[src/rtl/fifodual_pkg.sv]
// Shared definitions for the dual-enqueue FIFO scheduler.
package fifodual_pkg;

  localparam int DWIDTH_DEF     = 64;
  localparam int QUEUE_SIZE_DEF = 21;

  typedef enum logic {
    PORT_A = 1'b0,
    PORT_B = 1'b1
  } enq_port_t;

  localparam int ERR_OVF = 0;
  localparam int ERR_UNF = 1;

endpackage

[src/rtl/fifodual_enq_sched_rr_pick2.sv]
// Combinational round-robin finder: picks up to two requesters starting at
// the pointer, first hit to port A, second to port B, limited by budget.
module rr_pick2
  import fifodual_pkg::*;
#(
  parameter int NREQ = 4,
  parameter int PW   = $clog2(NREQ)
) (
  input  logic [NREQ-1:0] i_req,
  input  logic [PW-1:0]   i_rr_ptr,
  input  logic [1:0]      i_budget,
  output logic [NREQ-1:0] o_grant_a,
  output logic [NREQ-1:0] o_grant_b,
  output logic            o_valid_a,
  output logic            o_valid_b,
  output logic [PW-1:0]   o_next_ptr
);

  logic [NREQ-1:0] w_grant_a;
  logic [NREQ-1:0] w_grant_b;
  logic            w_valid_a;
  logic            w_valid_b;
  logic [PW:0]     w_sum;
  logic [PW-1:0]   w_idx;
  logic [PW-1:0]   w_last;
  logic [PW-1:0]   w_next;

  // Scan requesters from the pointer with wrap, assigning A then B.
  always_comb begin
    w_grant_a = '0;
    w_grant_b = '0;
    w_valid_a = 1'b0;
    w_valid_b = 1'b0;
    w_sum     = '0;
    w_idx     = '0;
    w_last    = '0;
    for (int k = 0; k < NREQ; k++) begin
      w_sum = {1'b0, i_rr_ptr} + (PW+1)'(k);
      if (w_sum >= (PW+1)'(NREQ)) begin
        w_sum = w_sum - (PW+1)'(NREQ);
      end else begin
        w_sum = w_sum;
      end
      w_idx = w_sum[PW-1:0];
      if (i_req[w_idx]) begin
        if (!w_valid_a) begin
          if (i_budget != 2'd0) begin
            w_grant_a[w_idx] = 1'b1;
            w_valid_a        = 1'b1;
            w_last           = w_idx;
          end else begin
            w_valid_a = 1'b0;
          end
        end else if (!w_valid_b) begin
          if (i_budget == 2'd2) begin
            w_grant_b[w_idx] = 1'b1;
            w_valid_b        = 1'b1;
            w_last           = w_idx;
          end else begin
            w_valid_b = 1'b0;
          end
        end else begin
          w_valid_b = w_valid_b;
        end
      end else begin
        w_idx = w_idx;
      end
    end
  end

  // Next pointer follows the last granted requester; hold when idle.
  always_comb begin
    w_next = i_rr_ptr;
    if (w_valid_a) begin
      if (w_last == PW'(NREQ-1)) begin
        w_next = '0;
      end else begin
        w_next = w_last + PW'(1);
      end
    end else begin
      w_next = i_rr_ptr;
    end
  end

  assign o_grant_a  = w_grant_a;
  assign o_grant_b  = w_grant_b;
  assign o_valid_a  = w_valid_a;
  assign o_valid_b  = w_valid_b;
  assign o_next_ptr = w_next;

endmodule

[src/rtl/fifodual_enq_sched.sv]
// Credit-based dual-port enqueue scheduler in front of a shared FIFO.
// Credits are taken at grant time so in-flight entries are already counted.
module fifodual_enq_sched
  import fifodual_pkg::*;
#(
  parameter int NREQ       = 4,
  parameter int DWIDTH     = DWIDTH_DEF,
  parameter int QUEUE_SIZE = QUEUE_SIZE_DEF,
  parameter int CWIDTH     = $clog2(QUEUE_SIZE+1)
) (
  input  logic                     clk,
  input  logic                     rst,
  input  logic [NREQ-1:0]          req_valid,
  input  logic [NREQ*DWIDTH-1:0]   req_data,
  output logic [NREQ-1:0]          req_ready,
  output logic                     inA_enque_en,
  output logic [DWIDTH-1:0]        inA_data,
  output logic                     inB_enque_en,
  output logic [DWIDTH-1:0]        inB_data,
  input  logic                     fifo_in_valid,
  input  logic                     deq_fire,
  output logic [CWIDTH-1:0]        credits,
  output logic [31:0]              enq_total,
  output logic [1:0]               err
);

  localparam int PW = $clog2(NREQ);

  logic [CWIDTH-1:0] r_credits;
  logic [PW-1:0]     r_rr_ptr;
  logic              r_a_en;
  logic              r_b_en;
  logic [DWIDTH-1:0] r_a_data;
  logic [DWIDTH-1:0] r_b_data;
  logic [31:0]       r_enq_total;
  logic [1:0]        r_err;

  logic [1:0]        w_budget;
  logic [NREQ-1:0]   w_grant_a;
  logic [NREQ-1:0]   w_grant_b;
  logic              w_valid_a;
  logic              w_valid_b;
  logic [PW-1:0]     w_next_ptr;
  logic [NREQ-1:0]   w_ready;
  logic [DWIDTH-1:0] w_data_a;
  logic [DWIDTH-1:0] w_data_b;
  logic [1:0]        w_ngrant;
  logic [CWIDTH:0]   w_cr_ext;
  logic [CWIDTH-1:0] w_cr_next;
  logic              w_unf;
  logic              w_ovf;

  // Grant budget is min(2, credits); a same-cycle dequeue does not add to it.
  always_comb begin
    w_budget = 2'd0;
    if (r_credits >= CWIDTH'(2)) begin
      w_budget = 2'd2;
    end else if (r_credits == CWIDTH'(1)) begin
      w_budget = 2'd1;
    end else begin
      w_budget = 2'd0;
    end
  end

  rr_pick2 #(
    .NREQ (NREQ),
    .PW   (PW)
  ) u_pick (
    .i_req      (req_valid),
    .i_rr_ptr   (r_rr_ptr),
    .i_budget   (w_budget),
    .o_grant_a  (w_grant_a),
    .o_grant_b  (w_grant_b),
    .o_valid_a  (w_valid_a),
    .o_valid_b  (w_valid_b),
    .o_next_ptr (w_next_ptr)
  );

  // Ready is the grant itself, forced low while reset is asserted.
  always_comb begin
    w_ready = '0;
    if (rst) begin
      w_ready = '0;
    end else begin
      w_ready = w_grant_a | w_grant_b;
    end
  end

  // Select the granted requesters' data from the one-hot grants.
  always_comb begin
    w_data_a = '0;
    w_data_b = '0;
    for (int i = 0; i < NREQ; i++) begin
      if (w_grant_a[i]) begin
        w_data_a = w_data_a | req_data[i*DWIDTH +: DWIDTH];
      end else begin
        w_data_a = w_data_a;
      end
      if (w_grant_b[i]) begin
        w_data_b = w_data_b | req_data[i*DWIDTH +: DWIDTH];
      end else begin
        w_data_b = w_data_b;
      end
    end
  end

  // Next credit value; a dequeue report with a full credit pool is an error
  // and the counter saturates instead of exceeding the FIFO size.
  always_comb begin
    w_ngrant  = {1'b0, w_valid_a} + {1'b0, w_valid_b};
    w_unf     = deq_fire && (r_credits == CWIDTH'(QUEUE_SIZE)) && !w_valid_a;
    w_ovf     = (r_a_en || r_b_en) && !fifo_in_valid;
    w_cr_ext  = '0;
    w_cr_next = r_credits;
    if (w_unf) begin
      w_cr_next = r_credits;
    end else begin
      w_cr_ext  = {1'b0, r_credits} - (CWIDTH+1)'(w_ngrant)
                  + (CWIDTH+1)'(deq_fire);
      w_cr_next = w_cr_ext[CWIDTH-1:0];
    end
  end

  // Credit counter and round-robin pointer.
  always_ff @(posedge clk or posedge rst) begin
    if (rst) begin
      r_credits <= CWIDTH'(QUEUE_SIZE);
      r_rr_ptr  <= '0;
    end else begin
      r_credits <= w_cr_next;
      r_rr_ptr  <= w_next_ptr;
    end
  end

  // Registered enqueue stage; data holds when the strobe is low.
  always_ff @(posedge clk or posedge rst) begin
    if (rst) begin
      r_a_en   <= 1'b0;
      r_b_en   <= 1'b0;
      r_a_data <= '0;
      r_b_data <= '0;
    end else begin
      r_a_en <= w_valid_a;
      r_b_en <= w_valid_b;
      if (w_valid_a) begin
        r_a_data <= w_data_a;
      end else begin
        r_a_data <= r_a_data;
      end
      if (w_valid_b) begin
        r_b_data <= w_data_b;
      end else begin
        r_b_data <= r_b_data;
      end
    end
  end

  // Enqueue statistics and sticky error flags.
  always_ff @(posedge clk or posedge rst) begin
    if (rst) begin
      r_enq_total <= 32'd0;
      r_err       <= 2'b00;
    end else begin
      r_enq_total <= r_enq_total + {31'd0, r_a_en} + {31'd0, r_b_en};
      if (w_ovf) begin
        r_err[ERR_OVF] <= 1'b1;
      end else begin
        r_err[ERR_OVF] <= r_err[ERR_OVF];
      end
      if (w_unf) begin
        r_err[ERR_UNF] <= 1'b1;
      end else begin
        r_err[ERR_UNF] <= r_err[ERR_UNF];
      end
    end
  end

  assign req_ready    = w_ready;
  assign inA_enque_en = r_a_en;
  assign inA_data     = r_a_data;
  assign inB_enque_en = r_b_en;
  assign inB_data     = r_b_data;
  assign credits      = r_credits;
  assign enq_total    = r_enq_total;
  assign err          = r_err;

endmodule

[config.mk]
export PLATFORM = asap7
export DESIGN_NAME = fifodual_enq_sched
export DESIGN_NICKNAME = d
export VERILOG_FILES = /design/src/rtl/fifodual_pkg.sv /design/src/rtl/fifodual_enq_sched_rr_pick2.sv /design/src/rtl/fifodual_enq_sched.sv
export SDC_FILE = /design/constraint.sdc
export NUM_CORES = 1
export LEC_CHECK = 0
export BUFFER_PORTS_ARGS = -buffer_cell BUFx4_ASAP7_75t_R
export CAP_MARGIN = 5
export CORE_MARGIN = 1
export CORE_UTILIZATION = 50
export CORNER = WC
export CTS_CLUSTER_DIAMETER = 40
export DETAILED_ROUTE_END_ITERATION = 6
export GPL_ROUTABILITY_DRIVEN = 0
export PLACE_DENSITY = 0.83
export SYNTH_ARGS = -nofsm -noshare
export SYNTH_HDL_FRONTEND = slang
export SYNTH_SLANG_ARGS = --single-unit
export TNS_END_PERCENT = 20
[constraint.sdc]
# times in ps, capacitances in fF
create_clock -name clk -period 1646 [get_ports clk]
set_input_delay 164.6 -clock clk [delete_from_list [all_inputs] [get_ports clk]]
set_output_delay 164.6 -clock clk [all_outputs]
set_load 2 [all_outputs]
==> flow_metrics.env, run 1 <==
export IMPL_outcome="finished, final reports clean"
export IMPL_period_share_pct=67.2
export IMPL_synth_seq_area_share_pct=41.1
export IMPL_drc=0
export IMPL_htree_levels=4
export IMPL_die_h_um=19.8
export IMPL_crit_arrival_ps=941
export IMPL_p_leak_uw=2.21
export IMPL_startpoint="r_rr_ptr[0]"
export IMPL_grt_max_degree=68
export IMPL_p_per_area_mw_per_mm2=4180
export IMPL_area_growth_pct=35.3
export IMPL_cts_buffers=17
export IMPL_synthesis_area_sq_um=158
export IMPL_max_stage_delay_ps=134
export IMPL_pre_cts_slack_ps=578
export IMPL_yosys_warnings=1
export IMPL_hold_buffers=0
export IMPL_yosys_area_share_simple_pct=5.60
export IMPL_relSlewSlack_pct=6.54
export IMPL_final_core_util_pct=68.7
export IMPL_die_area_sq_um=391
export IMPL_hold_violations=0
export IMPL_synth_compound_area_share_pct=40.5
export IMPL_timing_critical_path_required_ps=1481
export IMPL_tns_ps=0
export IMPL_fmaxAchievable_ghz=0.904
export IMPL_die_x_um=19.8
export IMPL_synthFlopType="DFFASRHQNx1"
export IMPL_crit_end="req_ready[1]"
export IMPL_start_util_pct=50.8
export IMPL_period_minus_slack_ps=1106
export IMPL_post_cts_repair_setup_buffers=0
export IMPL_synth_top_area_share_pct=41.1
export IMPL_vias=14900
export IMPL_reg2reg_slack_ps=544
export IMPL_firstDrtPassIters=4
export IMPL_n_antenna_cell=0
export IMPL_fin_ws_ps=540
export IMPL_path_common_cell="OA21x2"
export IMPL_yosysTopAreaCell="DFFASRHQNx1"
export IMPL_grt_pass1_wl_um=7600
export IMPL_cts_tree="built"
export IMPL_crit_path_end_kind="output port"
export IMPL_drv_cap=0
export IMPL_crit_slowest_cell="INVx1"
export IMPL_io_buffers=436
export IMPL_grt_setup_unrepaired="false"
export IMPL_drive_gt1_share_pct=49.5
export IMPL_clock_root_buffer="BUFx4"
export IMPL_crit_path_start_kind="flop"
export IMPL_clkTransAtPathRegs_ps=28
export IMPL_routed_via_density=8.54
export IMPL_row_count=65
export IMPL_syn_area_per_cell_sq_um=0.150
export IMPL_finalSetupViolCount=0
export IMPL_hpwl_um=3700
export IMPL_criticalPathCategory="flop to output port"
export IMPL_reg2regPathDepth=13
export IMPL_vdd_drop_max_mv=1.63
export IMPL_nets=1863
export IMPL_wl_per_cell_um=2.98
export IMPL_ctsLongestPathBuffers=2
export IMPL_yosys_top_cells_area="DFFASRHQNx1, OA22x2, AO222x2"
export IMPL_synthCells=1054
export IMPL_holdCritPathClass="primary input to flop"
export IMPL_r2r_end="credits[3]"
export IMPL_final_cell_mix="BUFx4, INVx1, DFFASRHQNx1, TIEHIx1, OA22x2"
export IMPL_synth_seq_cells=171
export IMPL_final_common_cell="BUFx4"
export IMPL_power_uw=893
export IMPL_worst_clock_skew_ps=8.54
export IMPL_synth_adder_area_share_pct=0.425
export IMPL_r2r_start="r_rr_ptr[0]"
export IMPL_insertion_delay_ps=130
export IMPL_synth_xor_area_share_pct=2.85
export IMPL_clock_sinks=171
export IMPL_wl_um=5190
export IMPL_ys_types=36
export IMPL_worst_pin_slew_ps=299
export IMPL_ant_nets=0
export IMPL_track_usage_pct=15.7
export IMPL_synth_comb_area_leader="compound AO/OA/AOI/OAI gates"
export IMPL_grt_overflow_total=0
export IMPL_slew_violations=0
export IMPL_drtIter0Drc=438
export IMPL_ctsResizeCount=0
export IMPL_worstPathMaxFanout=34
export IMPL_crit_path_cell_trace="BUFx2, INVx1, AOI211x1, AO21x1, OR4x1, NAND2x1, OA21x2, OA21x2, BUFx4"
export IMPL_io_pins=437
export IMPL_grt_pass1_vias=13400
export IMPL_async_flop_share_pct=100
export IMPL_core_area_sq_um=311
how the worst min path moves through the flow:
stage	startpoint	to	cells past startpoint
finish	fifo_in_valid	err[0]	3
global route	fifo_in_valid	err[0]	3
CTS	fifo_in_valid	err[0]	3
detailed placement	err[0]	err[0]	1
global placement	err[0]	err[0]	1
floorplan	err[0]	err[0]	1
critical path: cells and delay by family (launching register included):
family	cells	cell delay, ps
buf+inv	3	252
flops	1	86
compound gates	4	350
simple gates	2	105
per-layer routing:
layer | vias to the layer above | share of wire, % | wire [um] | global-route usage (%)
M1 | 4913 | - | - | -
M2 | 7805 | 28 | 1450 | 32.6
M3 | 1778 | 48 | 2490 | 31.8
M4 | 355 | 17 | 887 | 6.59
M5 | 2 | 7.1 | 370 | 6.28
M6 | 0 | 0 | 0 | 0
M7 | - | 0 | 0 | 0
report_power, final:
part / switching (uW) / internal, uW / leakage [uW]
logic: 288 / 336 / 1.70
registers: 16.3 / 169 / 0.405
clock network: 42.2 / 40.0 / 0.101
cell usage after synthesis, types with 14 or more instances:
master,count
AO22x1,57
OR3x1,15
AO222x2,72
AO221x1,57
OR2x2,14
BUFx2,97
XNOR2x2,25
DFFASRHQNx1,171
AND2x2,25
OA22x2,129
AO21x1,97
OA211x2,14
INVx1,179
sequential cells by signal (all words and copies together), names as in the netlist:
name          count
inA_data         64
inB_data         64
enq_total        32
credits           5
err               2
r_rr_ptr          2
inA_enque_en      1
inB_enque_en      1
area by class of cell:
type,count,area [sq um]
Multi-Input combinational cell,605,78.1
Clock inverter,14,2.16
Sequential cell,171,64.8
Tap cell,130,3.79
Fill cell,1586,97.2
Clock buffer,18,3.54
Timing Repair Buffer,452,45.8
Tie cell,171,7.48
Inverter,179,7.93
metrics by stage:
| stage | area (sq um) | hold WS (ps) | cells |
|---|---|---|---|
| 6_report | 214 | 72.9 | 1740 |
| 3_5_place_dp | 208 | 85.1 | 1708 |
| 5_1_grt | 214 | 64.7 | 1740 |
| 2_1_floorplan | 165 | 77.6 | 1224 |
| 3_3_place_gp | 208 | 80.8 | 1708 |
| 4_1_cts | 214 | 69.5 | 1740 |
cells by family after synthesis:
family,count (synthesis)
flops,171
compound gates,477
buf+inv,277
fa+ha+maj,4
xor+xnor,28
other cells,1
simple gates,96
Power figures use the tool's default switching activity.
==> run 2, diff against run 1 <==
clock period = 1020 ps   (was 1646 ps; I/O delays follow)
==> run 2 against run 1 <==
  * Wire length fell by 0.98%
  * Core utilization rose by 0.30 points
  * Worst setup slack got worse by 490 ps
  * Global-route usage fell by 0.17 points
  * First-iteration DRC count fell by 3.7%
  * Via count fell by 1.0%
==> flow_metrics.env, run 2 (synthesis gave the netlist of run 1 again) <==
export IMPL_crit_path_start_kind="flop"
export IMPL_num_fill_cells=1574
export IMPL_crit_path_end_kind="output port"
export IMPL_die_area_sq_um=391
export IMPL_ctsLongestPathBuffers=2
export IMPL_vdd_drop_max_mv=3.06
export IMPL_grt_overflow_total=0
export IMPL_crit_slowest_cell="DFFASRHQNx1"
export IMPL_drv_cap=0
export IMPL_p_per_area_mw_per_mm2=6740
export IMPL_grt_max_degree=79
export IMPL_timing_critical_path_required_ps=918
export IMPL_final_common_cell="BUFx4"
export IMPL_crit_arrival_ps=864
export IMPL_cts_buffers=17
export IMPL_worst_clock_skew_ps=9.36
export IMPL_drive_gt1_share_pct=49.6
export IMPL_p_leak_uw=2.23
export IMPL_hold_buffers=0
export IMPL_cts_tree="built"
export IMPL_final_cell_mix="BUFx4, INVx1, DFFASRHQNx1, TIEHIx1, OA22x2"
export IMPL_hold_violations=0
export IMPL_clkTransAtPathRegs_ps=28
export IMPL_period_share_pct=94.7
export IMPL_n_antenna_cell=0
export IMPL_core_area_sq_um=311
export IMPL_die_x_um=19.8
export IMPL_wl_per_cell_um=2.95
export IMPL_outcome="finished, final reports clean"
export IMPL_relSlewSlack_pct=11.1
export IMPL_area_growth_pct=35.9
export IMPL_io_buffers=436
export IMPL_wl_um=5140
export IMPL_ant_nets=0
export IMPL_row_count=65
export IMPL_criticalPathCategory="flop to output port"
export IMPL_max_stage_delay_ps=150
export IMPL_drtIter0Drc=422
export IMPL_slew_violations=0
export IMPL_vias=14700
export IMPL_io_pins=437
export IMPL_drc=0
export IMPL_grt_pass1_vias=13300
export IMPL_worstPathMaxFanout=36
export IMPL_holdCritPathClass="primary input to asynchronous set/reset pin"
export IMPL_fmaxAchievable_ghz=1.03
export IMPL_period_minus_slack_ps=966
export IMPL_whs_ps=10.6
export IMPL_clock_root_buffer="BUFx4"
export IMPL_ctsResizeCount=0
export IMPL_grt_pass1_wl_um=7550
export IMPL_insertion_delay_ps=127
export IMPL_grt_setup_unrepaired="false"
export IMPL_htree_levels=4
export IMPL_post_cts_repair_setup_buffers=0
export IMPL_crit_path_cell_trace="INVx1, AOI21x1, AND2x2, AO33x2, AO22x2, OA21x2, BUFx4"
export IMPL_hpwl_um=3700
export IMPL_routed_via_density=8.43
export IMPL_firstDrtPassIters=4
export IMPL_track_usage_pct=15.5
export IMPL_worst_pin_slew_ps=284
export IMPL_finalSetupViolCount=0
export IMPL_clock_sinks=171
export IMPL_tns_ps=0
export IMPL_nets=1866
export IMPL_start_util_pct=50.8
export IMPL_die_h_um=19.8
-- run 2: changes by cell type in the layout (fill, tap and decap cells not counted), sizes merged --
cell and change:
INV -3, BUF +5, CKINVDC +1
-- run 2: final timing paths --
check                                    from  slack (ps)  cells after the start       endpoint
worst max register to register    r_rr_ptr[1]         140                      9   inB_data[39]
worst min-delay path                      rst          11                      2  enq_total[21]
worst max-delay path              r_rr_ptr[1]          54                      7   req_ready[3]
min in group clk                fifo_in_valid          13                      3         err[0]
worst min register to register         err[0]          81                      1         err[0]
max in group asynchronous                 rst         764                      3   inB_data[31]
-- run 2: metrics by stage --
step / instance area (sq um) / instances / setup slack, ps / power, uW / utilization, %
floorplan: 165 / 1224 / 225 / 1070 / -
global placement: 209 / 1711 / 167 / 1290 / 67.1
detailed placement: 209 / 1711 / 157 / 1300 / 67.1
CTS: 215 / 1743 / 62.2 / 1440 / 69.0
global route: 215 / 1743 / 28.1 / 1490 / 69.0
finish: 215 / 1743 / 53.6 / 1450 / 69.0
-- run 2: area by class of cell --
cell class,count,area [sq um],area share [%]
clock inverters,12,2.06,0.958
tie cells,171,7.48,3.49
clock buffers,20,3.98,1.86
flip-flops and latches,171,64.8,30.2
well taps,130,3.79,1.77
repair buffers,455,46.3,21.6
multi-input cells,605,78.1,36.4
inverters,179,7.96,3.71
-- run 2: critical path, delay by kind of cell (launching register included) --
kind	cells	cell delay, ps
AND/OR/NAND/NOR	1	69
AO/OA/AOI/OAI	4	330
flip-flops	1	150
buffers and inverters	2	178
-- run 2: power by group --
group | leakage [uW] | switching (uW) | internal (uW)
Clock | 0.103 | 65.5 | 69.6
Combinational | 1.72 | 462 | 547
Sequential | 0.405 | 27.3 | 273
-- run 2: layer usage --
metal,global-route usage (%),up-vias,routed length [um]
M7,0,-,0
M6,0,0,0
M5,6.91,0,401
M4,6.67,358,937
M3,30.1,1726,2350
M2,33.2,7693,1460
M1,-,4921,-
==> run 3, diff against run 2 <==
CELL_PAD_IN_SITES_DETAIL_PLACEMENT = 1   (was not set)
CELL_PAD_IN_SITES_GLOBAL_PLACEMENT = 1   (was not set)
CORE_UTILIZATION = 41   (was 50)
PLACE_DENSITY = 0.87   (was 0.83)
==> run 3 against run 2 <==
  * Wire length increased by 8.0%
  * Combinational power barely moved
  * Cell count grew 0.80%
  * Worst setup slack got worse by 16 ps
  * Hold slack better by 0.99 ps
  * Critical path depth increased by 2
  * Core utilization is 13 points lower
  * Sequential share of layout area grew 0.080 points
  * Non-clock buffer count unchanged
  * Fmax decreased by 1.6%
  * Largest power group unchanged
==> flow_metrics.env, run 3 (synthesis gave the netlist of run 1 again) <==
export IMPL_worstPathMaxFanout=32
export IMPL_power_switching_uw=563
export IMPL_ant_nets=0
export IMPL_drive_gt1_share_pct=49.7
export IMPL_die_h_um=21.6
export IMPL_grt_pass1_vias=13800
export IMPL_clock_root_buffer="BUFx4"
export IMPL_n_antenna_cell=0
export IMPL_drtIter0Drc=319
export IMPL_p_per_area_mw_per_mm2=6750
export IMPL_r2r_start="r_rr_ptr[0]"
export IMPL_cts_tree="built"
export IMPL_grt_overflow_total=0
export IMPL_hold_depth=3
export IMPL_grt_max_degree=77
export IMPL_ctsLongestPathBuffers=2
export IMPL_wl_m4_um=792
export IMPL_firstDrtPassIters=4
export IMPL_wl_m3_um=2630
export IMPL_whs_ps=11.6
export IMPL_timing_critical_path_required_ps=918
export IMPL_tns_ps=0
export IMPL_io_buffers=436
export IMPL_htree_levels=4
export IMPL_clkPwrFrac_pct=8.8
export IMPL_core_area_sq_um=380
export IMPL_hold_start="fifo_in_valid"
export IMPL_period_minus_slack_ps=982
export IMPL_wl_per_cell_um=3.16
export IMPL_p_int_uw=879
export IMPL_final_cell_mix="BUFx4, INVx1, DFFASRHQNx1, TIEHIx1, OA22x2"
export IMPL_pwr_share_comb_pct=70.3
export IMPL_cts_buffers=17
export IMPL_nets=1866
export IMPL_m2_length_um=1710
export IMPL_relSlewSlack_pct=20.5
export IMPL_clkTransAtPathRegs_ps=27
export IMPL_hold_buffers=0
export IMPL_vias=14600
export IMPL_holdCritPathClass="primary input to flop"
export IMPL_start_util_pct=41.5
export IMPL_grt_setup_unrepaired="false"
export IMPL_period_share_pct=96.3
export IMPL_crit_path_end_kind="output port"
export IMPL_r2r_end="credits[3]"
export IMPL_criticalPathCategory="flop to output port"
export IMPL_worst_pin_slew_ps=254
export IMPL_crit_path_start_kind="flop"
export IMPL_row_count=72
export IMPL_wl_um=5550
export IMPL_grt_pass1_wl_um=8050
export IMPL_startpoint="r_rr_ptr[0]"
export IMPL_vdd_drop_max_mv=1.94
export IMPL_finalSetupViolCount=0
export IMPL_hold_violations=0
export IMPL_clock_sinks=171
export IMPL_routed_via_density=8.30
export IMPL_p_sw_share_pct=39.0
export IMPL_slew_violations=0
export IMPL_reg2reg_slack_ps=74
export IMPL_area_growth_pct=35.5
export IMPL_die_area_sq_um=467
export IMPL_insertion_delay_ps=130
export IMPL_track_usage_pct=14.1
export IMPL_hpwl_um=3980
export IMPL_drc=0
export IMPL_final_common_cell="BUFx4"
export IMPL_worst_clock_skew_ps=9.16
export IMPL_drv_cap=0
export IMPL_io_pins=437
export IMPL_crit_arrival_ps=880
export IMPL_reg2regPathDepth=12
export IMPL_p_leak_uw=2.22
export IMPL_seqPwrFrac_pct=20.9
export IMPL_die_x_um=21.6
export IMPL_outcome="finished, final reports clean"
export IMPL_fmaxAchievable_ghz=1.02
export IMPL_worstHoldEndpoint="err[0]"
run 3: through the flow:
| step | utilization (%) | total power, uW | worst slack (ps) | instance area [sq um] | cells |
|---|---|---|---|---|---|
| floorplan | - | 1070 | 225 | 165 | 1224 |
| global placement | 55.0 | 1300 | 64.9 | 209 | 1725 |
| detailed placement | 55.0 | 1310 | 43.8 | 209 | 1725 |
| CTS | 56.3 | 1440 | 9.77 | 214 | 1757 |
| global route | 56.3 | 1490 | 3.84 | 214 | 1757 |
| finish | 56.3 | 1440 | 37.9 | 214 | 1757 |
run 3: worst max path at each step:
stage                   end  cells past startpoint
4_1_cts        req_ready[0]                      9
3_3_place_gp     credits[3]                     12
3_5_place_dp     credits[3]                     12
6_report       req_ready[0]                      9
2_1_floorplan    credits[3]                     16
5_1_grt        req_ready[0]                      9
run 3: area by class of cell:
class                      instances  area (sq um)
fill                            2637           166
multi-input combinational        605          78.1
sequential                       171          64.8
timing repair buffer             455          46.3
inverter                         179          7.99
tie                              171          7.48
tap                              144          4.20
clock buffer                      18          3.44
clock inverter                    14          1.60
run 3: critical path, cell delays in order, from the launching register on:
cell	delay [ps]
DFFASRHQNx1	144
INVx2	89
AOI211x1	58
AO21x1	78
AND2x2	64
OR4x1	65
AOI22x1	27
BUFx2	105
OA21x2	70
BUFx4	38
run 3: power groups by stage:
| stage | Clock (uW) | Combinational, uW | Sequential [uW] |
|---|---|---|---|
| after global routing | 134 | 1050 | 306 |
| final | 127 | 1010 | 303 |
| after floorplan | 0 | 768 | 299 |
| after detailed placement | 0 | 1010 | 306 |
| after CTS | 129 | 1010 | 303 |
| after global placement | 0 | 997 | 304 |
run 3: layer usage:
layer | share of wire (%) | track usage, % | up-vias
M2 | 31 | 29.7 | 7909
M6 | 0 | 0 | 0
M3 | 47 | 28.2 | 1402
M7 | 0 | 0 | -
M1 | - | - | 4920
M5 | 7.6 | 6.23 | 2
M4 | 14 | 4.95 | 352
run 3: what timing repair did:
item / CTS / global route
endpoints found under the setup margin: 1 / 1
resized for setup: 1 / 1
setup buffers: 0 / 0
